[src/rtl/forth_decode_stage.sv]
// Registered, handshaked decode stage for the Forth stack processor.
// It holds one decoded control bundle and can squash wrong-path fetches and stall behind memory reads.
module forth_decode_stage #(
  parameter int unsigned WIDTH    = 16,
  parameter int unsigned FLUSH_N  = 2,
  parameter int unsigned FLUSH_JZ = 1,
  parameter int unsigned MEM_LAT  = 1
) (
  input  logic             clk,
  input  logic             rst_n,
  input  logic             kill,
  input  logic             in_valid,
  input  logic [WIDTH-1:0] in_instr,
  output logic             in_ready,
  output logic             out_valid,
  input  logic             out_ready,
  output logic [1:0]       B_op,
  output logic             TWrite,
  output logic             NWrite,
  output logic             RWrite,
  output logic             MemRead,
  output logic             MemWrite,
  output logic             Jump,
  output logic             JumpZ,
  output logic             JumpReg,
  output logic [3:0]       AluOp,
  output logic [1:0]       Offset,
  output logic [1:0]       AOffset,
  output logic [WIDTH-1:0] imm,
  output logic             SelectImm,
  output logic             Swap
);

  localparam int unsigned FW = (FLUSH_N > 0) ? $clog2(FLUSH_N + 1) : 1;
  localparam int unsigned MW = (MEM_LAT > 1) ? $clog2(MEM_LAT) : 1;
  localparam bit JZ_FLUSH = (FLUSH_JZ != 0);
  localparam bit DO_FLUSH = (FLUSH_N > 0);
  localparam bit DO_WAIT  = (MEM_LAT > 1);

  typedef struct packed {
    logic [1:0]       b_op;
    logic             twrite;
    logic             nwrite;
    logic             rwrite;
    logic             memread;
    logic             memwrite;
    logic             jump;
    logic             jumpz;
    logic             jumpreg;
    logic [3:0]       aluop;
    logic [1:0]       offset;
    logic [1:0]       aoffset;
    logic [WIDTH-1:0] imm;
    logic             selectimm;
    logic             swap;
  } ctl_t;

  typedef enum logic [1:0] {RUN, FLUSH, MEMWAIT} state_t;

  state_t        state_q, state_d;
  ctl_t          ctl_q, ctl_d, dec;
  logic          valid_q, valid_d;
  logic [FW-1:0] fcnt_q, fcnt_d;
  logic [MW-1:0] mcnt_q, mcnt_d;
  logic          rdy_c, accept_c, fire_c, held_ct_c, held_mr_c;

  // Instruction decode, highest-priority format first
  always_comb begin
    dec = '0;
    if (in_instr[WIDTH-1]) begin
      dec.imm       = WIDTH'(in_instr[WIDTH-2:0]);
      dec.selectimm = 1'b1;
      dec.twrite    = 1'b1;
      dec.aluop     = 4'd10;
      dec.offset    = 2'd1;
    end else if (in_instr[WIDTH-1:WIDTH-7] == 7'd0) begin
      dec.b_op    = 2'd2;
      dec.jumpreg = 1'b1;
      dec.aoffset = 2'b11;
      dec.aluop   = 4'd10;
    end else if (in_instr[WIDTH-1:WIDTH-3] == 3'b001) begin
      dec.imm  = WIDTH'(in_instr[WIDTH-4:0]);
      dec.jump = 1'b1;
    end else if (in_instr[WIDTH-1:WIDTH-3] == 3'b010) begin
      dec.imm     = WIDTH'(in_instr[WIDTH-4:0]);
      dec.jump    = 1'b1;
      dec.aoffset = 2'd1;
      dec.aluop   = 4'd10;
      dec.rwrite  = 1'b1;
    end else if (in_instr[WIDTH-1:WIDTH-3] == 3'b011) begin
      dec.imm   = WIDTH'(in_instr[WIDTH-4:0]);
      dec.jumpz = 1'b1;
      dec.aluop = 4'd10;
      dec.swap  = 1'b1;
    end else begin
      dec.aluop   = in_instr[12:9];
      dec.b_op    = in_instr[8:7];
      dec.memread = (in_instr[8:7] == 2'd3);
      case (in_instr[6:5])
        2'd0:    dec.twrite   = 1'b1;
        2'd1:    dec.nwrite   = 1'b1;
        2'd2:    dec.rwrite   = 1'b1;
        default: dec.memwrite = 1'b1;
      endcase
      dec.offset  = in_instr[4:3];
      dec.aoffset = in_instr[2:1];
      dec.swap    = in_instr[0];
    end
  end

  assign held_ct_c = valid_q & (ctl_q.jump | ctl_q.jumpreg | (JZ_FLUSH & ctl_q.jumpz));
  assign held_mr_c = valid_q & ctl_q.memread;
  assign fire_c    = valid_q & out_ready;

  // Ready policy: a held transfer or memory read must leave before anything follows it
  always_comb begin
    rdy_c = 1'b0;
    case (state_q)
      RUN: begin
        if (!valid_q)                     rdy_c = 1'b1;
        else if (held_ct_c || held_mr_c)  rdy_c = 1'b0;
        else                              rdy_c = out_ready;
      end
      FLUSH:   rdy_c = 1'b1;
      default: rdy_c = 1'b0;
    endcase
  end

  assign accept_c = in_valid & rdy_c & ~kill;
  assign in_ready = rdy_c & rst_n & ~kill;

  always_comb begin
    state_d = state_q;
    ctl_d   = ctl_q;
    valid_d = valid_q;
    fcnt_d  = fcnt_q;
    mcnt_d  = mcnt_q;
    case (state_q)
      RUN: begin
        if (fire_c) valid_d = 1'b0;
        if (fire_c && held_ct_c && DO_FLUSH) begin
          state_d = FLUSH;
          fcnt_d  = FW'(FLUSH_N);
        end else if (fire_c && held_mr_c && DO_WAIT) begin
          state_d = MEMWAIT;
          mcnt_d  = MW'(MEM_LAT - 1);
        end
        if (accept_c) begin
          valid_d = 1'b1;
          ctl_d   = dec;
        end
      end
      FLUSH: begin
        // Only words actually taken from fetch count toward the squash
        if (accept_c) begin
          if (fcnt_q <= FW'(1)) begin
            state_d = RUN;
            fcnt_d  = '0;
          end else begin
            fcnt_d = fcnt_q - FW'(1);
          end
        end
      end
      MEMWAIT: begin
        if (mcnt_q <= MW'(1)) begin
          state_d = RUN;
          mcnt_d  = '0;
        end else begin
          mcnt_d = mcnt_q - MW'(1);
        end
      end
      default: state_d = RUN;
    endcase
    if (kill) begin
      state_d = RUN;
      valid_d = 1'b0;
      ctl_d   = '0;
      fcnt_d  = '0;
      mcnt_d  = '0;
    end
  end

  always_ff @(posedge clk or negedge rst_n) begin
    if (!rst_n) begin
      state_q <= RUN;
      ctl_q   <= '0;
      valid_q <= 1'b0;
      fcnt_q  <= '0;
      mcnt_q  <= '0;
    end else begin
      state_q <= state_d;
      ctl_q   <= ctl_d;
      valid_q <= valid_d;
      fcnt_q  <= fcnt_d;
      mcnt_q  <= mcnt_d;
    end
  end

  assign out_valid = valid_q;
  assign B_op      = ctl_q.b_op;
  assign TWrite    = ctl_q.twrite;
  assign NWrite    = ctl_q.nwrite;
  assign RWrite    = ctl_q.rwrite;
  assign MemRead   = ctl_q.memread;
  assign MemWrite  = ctl_q.memwrite;
  assign Jump      = ctl_q.jump;
  assign JumpZ     = ctl_q.jumpz;
  assign JumpReg   = ctl_q.jumpreg;
  assign AluOp     = ctl_q.aluop;
  assign Offset    = ctl_q.offset;
  assign AOffset   = ctl_q.aoffset;
  assign imm       = ctl_q.imm;
  assign SelectImm = ctl_q.selectimm;
  assign Swap      = ctl_q.swap;

endmodule

[config.mk]
export PLATFORM = asap7
export DESIGN_NAME = forth_decode_stage
export DESIGN_NICKNAME = d
export VERILOG_FILES = /design/src/rtl/forth_decode_stage.sv
export SDC_FILE = /design/constraint.sdc
export NUM_CORES = 1
export LEC_CHECK = 0
export BUFFER_PORTS_ARGS = -buffer_cell BUFx3_ASAP7_75t_R
export CORE_ASPECT_RATIO = 1.5
export CORE_MARGIN = 2
export CORE_UTILIZATION = 30
export CORNER = TC
export DETAILED_ROUTE_END_ITERATION = 10
export PLACE_DENSITY_LB_ADDON = 0.25
export SYNTH_ARGS = -nofsm -noshare
export SYNTH_HDL_FRONTEND = slang
export SYNTH_SLANG_ARGS = --single-unit
[constraint.sdc]
# times in ps, capacitances in fF
create_clock -name clk -period 720 [get_ports clk]
set_input_delay 108 -clock clk [delete_from_list [all_inputs] [get_ports clk]]
set_output_delay 108 -clock clk [all_outputs]
set_load 2 [all_outputs]
==> results of run 1 <==
[stage by stage]
stage                     utilization  hold slack [ps]  total power [mW]  setup slack, ps  std cells
after floorplan                     -             54.8            0.0658              415        261
after global placement          0.385             59.3            0.0747              299        392
after detailed placement        0.385             59.0            0.0748              297        392
after CTS                       0.394             59.1             0.118              341        399
after global routing            0.394             56.1             0.122              334        399
final                           0.394             57.9             0.117              341        399
[sequential cells by signal, indices dropped and copies added, names as in the netlist, 2 cells and up]
name / cells
fcnt_q: 2
B_op: 2
AOffset: 2
Offset: 2
imm: 15
AluOp: 4
[worst max-delay path, delay by kind of cell]
kind	cells	cell delay [ps]
buffers and inverters	3	114
and+or+nand+nor	1	42
[final timing paths]
| kind | slack (ps) | endpoint | cells after the start |
|---|---|---|---|
| setup / recovery | 341 | in_ready | 4 |
| hold / removal | 58 | AluOp[2] | 1 |
| setup reg to reg | 412 | AOffset[0] | 4 |
| hold reg to reg | 58 | AOffset[0] | 1 |
| max in group asynchronous | 620 | imm[8] | 1 |
| min in group clk | 58 | AOffset[0] | 1 |
[where the power goes]
| group | internal [mW] | leakage (nW) | switching [mW] | total, mW |
|---|---|---|---|---|
| sequential | 0.0430 | 5.78 | 0.00196 | 0.0449 |
| clock | 0.0230 | 1.14 | 0.0206 | 0.0436 |
| combinational | 0.0120 | 21.3 | 0.0162 | 0.0283 |
[layer usage]
metal / part of all wire / routed length, um / vias to the layer above
M1: - / - / 878
M2: 0.33 / 263 / 1287
M3: 0.50 / 398 / 138
M4: 0.094 / 74 / 46
M5: 0.067 / 53 / 0
M6: 0 / 0 / 0
M7: 0 / 0 / -
[area by class of cell]
cell class	count	area, um2
Clock buffer	7	0.889
Fill cell	556	60.5
Inverter	49	2.14
Multi-Input combinational cell	117	12.1
Sequential cell	39	14.8
Tap cell	90	2.62
Tie cell	40	1.75
Timing Repair Buffer	57	4.99
[logic make-up (layout without fill, tap and decap cells)]
family | Yosys count | in the layout | synth area share
AO/OA/AOI/OAI | 52 | 52 | 0.188
buffers and inverters | 65 | 113 | 0.131
XOR/XNOR | 1 | 1 | 0.00517
flip-flops | 39 | 39 | 0.477
AND/OR/NAND/NOR | 64 | 64 | 0.197
other | 2 | 40 | 0.00282
[cell usage in the layout (no fill, tap or decap)]
master       count
BUFx3           57
INVx1           49
DFFASRHQNx1     39
TIEHIx1         39
AND3x1          20
NOR2x1          18
AO32x1          13
AO21x1           9
OA21x2           8
OR3x1            6
OA211x2          6
AO21x2           6
BUFx4            5
AND4x1           4
OR2x2            4
OR4x1            3
AOI21x1          3
AND2x2           2
OAI21x1          2
AND5x1           2
AND5x2           1
NOR3x1           1
AOI221x1         1
AO221x1          1
OR5x1            1
NAND2x1          1
AOI211x1         1
OAI22x1          1
XOR2x2           1
AND4x2           1
AO22x2           1
TIELOx1          1
BUFx10           1
BUFx8            1
==> flow_metrics.py, run 1 <==
metrics = {
    "logic_synthesis": {
        "ys_seq_elements": 39,
        "yosysSeqAreaShare": 0.477,
        "yosysTopAreaCell": "DFFASRHQNx1",
        "synth.avg_cell_area_um2": 0.139,
        "post-synth-top-area-fraction": 0.477,
        "synthTopCellsByCount": "INVx1, DFFASRHQNx1, AND3x1",
        "synthArstFlopShare": 1.00,
        "netlist_area_um2": 31.0,
        "synthTopCellsByArea": "DFFASRHQNx1, INVx1, AND3x1, NOR2x1, AO32x1",
        "ys_warn_count": 1,
        "synthCells": 223,
        "yosysMostFrequentCell": "INVx1",
        "synth_cell_types": 36,
        "synth_flop_cell": "DFFASRHQNx1",
    },
    "layout": {
        "nNetsFinal": 330,
        "drive_gt1_frac": 0.304,
        "final_area_um2": 39.3,
        "antennaDiodeCount": 0,
        "area_delta_synth_final_pct": 26.6,
    },
    "route": {
        "wl_per_cell_um": 1.98,
        "dr_total_vias": 2349,
        "drc_errors": 0,
        "wirelength_um": 790,
        "firstDrtPassIters": 2,
        "first_iter_violations": 53,
        "vias_per_cell": 5.89,
        "drtAntennaViolNets": 0,
    },
    "global_route": {
        "overflow": 0,
        "grt_pass1_wl_um": 1220,
        "grt_pass1_vias": 2246,
        "use_m3": 0.0992,
        "grt_use_total": 0.0477,
        "m2_usage": 0.0917,
        "grt_max_degree": 41,
        "top_usage_layer": "M3",
        "grtUsagem4": 0.0193,
    },
    "floorplan": {
        "io_pins": 59,
        "coreArea_um2": 99.7,
        "die_area_um2": 202,
        "start_util": 0.311,
        "die_y_um": 16.5,
        "core.rowCount": 45,
        "die_w_um": 12.3,
    },
    "cts": {
        "htree_levels": 2,
        "cts_setup_buffers": 0,
        "cts_sinks": 39,
        "cts.path.max_buffers": 2,
        "cts_inserted_buffers": 5,
        "cts_tree": "done",
        "clkTransAtPathRegs_ps": 23,
        "hold_buffers": 0,
        "cts_resized": 0,
        "root_buffer": "BUFx4",
        "clock_latency_ps": 57,
    },
    "worst_setup_path": {
        "cp-end-kind": "output pin",
        "slowest_stage": "INVx1",
        "cpPeakStageDelay_ps": 60,
        "critPathArrivalTime_ps": 271,
        "cp-start-kind": "input pin",
        "cp.required_ps": 612,
        "critPathLaunch": "kill",
        "cp_max_fo": 20,
        "crit_chain": "BUFx3, INVx1, AND3x1, BUFx3",
        "r2r-start": "JumpZ",
        "cpMostUsedCell": "BUFx3",
        "critical_path_class": "input pin to output pin",
    },
    "placed_design": {
        "io_buffers": 57,
        "place_area_um2": 38.4,
        "dp_hpwl_um": 603,
        "gp_congestion": 0.546,
    },
    "timing": {
        "finClkSkew_ps": 3.86,
        "maxSlewViolCount": 0,
        "fmax_mhz": 2640,
        "rsz0062_at_grt": "no",
        "tns_ps": 0,
        "setup_viol": 0,
        "fin_crit_sh": 0.526,
        "hold_violations": 0,
        "fin_crit_ps": 379,
        "maxSlewHeadroom": 0.421,
        "worst_pin_slew_ps": 185,
    },
    "power": {
        "p_per_area_nw_per_um2": 2980,
        "vdd.ir_drop.worst_mv": 1.08,
        "leakagePower_nw": 28.3,
    },
    "run": {
        "cap_viol_max_count": 0,
    },
    "worst_hold_path": {
        "hp-class": "input pin to async pin",
    },
    "status": {
        "status": "finished clean",
    },
}
(Power assumes the default switching activity.)
==> run 2, diff against run 1 <==
Clock period 720 ps to 330 ps, I/O delays scaled along.
==> flow_metrics.py, run 2 (synthesis results as in run 1) <==
metrics = {
    "worst_hold_path": {
        "hp-class": "input pin to register",
    },
    "run": {
        "cap_viol_max_count": 0,
    },
    "cts": {
        "htree_levels": 2,
        "clock_latency_ps": 56,
        "cts_inserted_buffers": 5,
        "cts_tree": "done",
        "clkTransAtPathRegs_ps": 23,
        "cts_resized": 0,
        "cts_sinks": 39,
        "root_buffer": "BUFx4",
        "cts_setup_buffers": 0,
        "cts.path.max_buffers": 2,
        "hold_buffers": 0,
    },
    "route": {
        "drtAntennaViolNets": 0,
        "first_iter_violations": 72,
        "firstDrtPassIters": 4,
        "wl_per_cell_um": 1.95,
        "drc_errors": 0,
        "dr_total_vias": 2399,
        "vias_per_cell": 5.89,
        "wirelength_um": 792,
    },
    "floorplan": {
        "die_area_um2": 202,
        "start_util": 0.311,
        "die_y_um": 16.5,
        "coreArea_um2": 99.7,
        "core.rowCount": 45,
        "die_w_um": 12.3,
        "io_pins": 59,
    },
    "layout": {
        "nNetsFinal": 337,
        "antennaDiodeCount": 0,
        "layout.cells.non_filler": 407,
        "largest_reg_flops": 15,
        "fin_util": 0.401,
        "final_cell_mix": "BUFx3, INVx1, DFFASRHQNx1, TIEHIx1, AND3x1",
        "drive_gt1_frac": 0.322,
        "area_delta_synth_final_pct": 28.9,
        "final_area_um2": 40.0,
        "final_common_cell": "BUFx3",
        "num-fill-cells": 567,
    },
    "worst_setup_path": {
        "slowest_stage": "DFFASRHQNx1",
        "crit_chain": "AND5x2, OR3x1, AND3x1, BUFx3",
        "cp_max_fo": 4,
        "critical_path_class": "register to output pin",
        "cpPeakStageDelay_ps": 74,
        "cp-start-kind": "register",
        "cp.required_ps": 281,
        "cp-end-kind": "output pin",
        "critPathArrivalTime_ps": 246,
    },
    "global_route": {
        "top_usage_layer": "M3",
        "grt_max_degree": 40,
        "grt_use_total": 0.0474,
        "grtUsagem4": 0.0193,
        "grt_pass1_wl_um": 1210,
        "m2_usage": 0.0838,
        "use_m3": 0.103,
        "overflow": 0,
        "grt_pass1_vias": 2227,
    },
    "timing": {
        "worst_pin_slew_ps": 123,
        "maxSlewViolCount": 0,
        "finClkSkew_ps": 3.78,
        "fin_crit_ps": 295,
        "tns_ps": 0,
        "maxSlewHeadroom": 0.616,
        "fmax_mhz": 3390,
        "hold_violations": 0,
        "fin_crit_sh": 0.895,
        "rsz0062_at_grt": "no",
        "setup_viol": 0,
    },
    "power": {
        "switchingPower_mw": 0.0858,
        "leakagePower_nw": 29.2,
        "vdd.ir_drop.worst_mv": 1.69,
        "seq_power_share": 0.376,
        "power.internal_mw": 0.173,
        "clockPowerShare": 0.372,
        "swShare": 0.332,
        "p_total_mw": 0.258,
        "p_per_area_nw_per_um2": 6460,
        "combPwrFrac": 0.251,
    },
    "status": {
        "status": "finished clean",
    },
    "placed_design": {
        "io_buffers": 57,
        "gp_congestion": 0.543,
        "place_area_um2": 39.0,
        "dp_hpwl_um": 623,
        "placed_cells": 399,
    },
}
[run 2: cell count changes in the layout (fill, tap and decap cells not counted), sizes merged]
cell | previous run | this run
BUF | 64 | 72
[run 2: power by group through the flow]
stage | Clock [mW] | Sequential [mW] | Combinational [mW]
after floorplan | 0 | 0.0994 | 0.0441
after global placement | 0 | 0.0999 | 0.0655
after detailed placement | 0 | 0.100 | 0.0655
after CTS | 0.0983 | 0.0973 | 0.0657
after global routing | 0.102 | 0.0976 | 0.0688
final | 0.0962 | 0.0972 | 0.0650
[run 2: layout make-up]
| class | count | area [um2] | area share |
|---|---|---|---|
| clock buffer | 8 | 0.933 | 0.0233 |
| timing repair buffer | 64 | 5.66 | 0.142 |
| tap | 90 | 2.62 | 0.0656 |
| sequential | 39 | 14.8 | 0.370 |
| multi-input combinational | 117 | 12.1 | 0.302 |
| tie | 40 | 1.75 | 0.0438 |
| inverter | 49 | 2.14 | 0.0536 |
[run 2: final timing paths]
kind	start	to	slack, ps	depth (start not counted)
setup / recovery	Jump	in_ready	35	4
hold / removal	in_instr[8]	imm[8]	14	2
setup reg to reg	Jump	AluOp[0]	43	5
min in group asynchronous	rst_n	AluOp[0]	25	2
max in group asynchronous	rst_n	Offset[0]	273	2
hold reg to reg	AOffset[0]	AOffset[0]	57	1
[run 2: per-layer routing]
metal	routed length, um	vias up	part of all wire
M5	54	0	0.068
M6	0	0	0
M1	-	893	-
M3	413	143	0.52
M4	68	44	0.086
M7	0	-	0
M2	256	1319	0.32
[run 2: stage by stage]
stage               setup WS, ps  hold WS (ps)
floorplan                   78.5          28.3
global placement            52.7          57.0
detailed placement          50.5          58.5
CTS                         33.6          12.7
global route                26.8          11.2
finish                      34.7          14.3
[run 2: worst max-delay path, delay by kind of cell (launching register included)]
kind          cells  cell delay [ps]
flops             1               74
buf+inv           1               20
simple gates      3               94
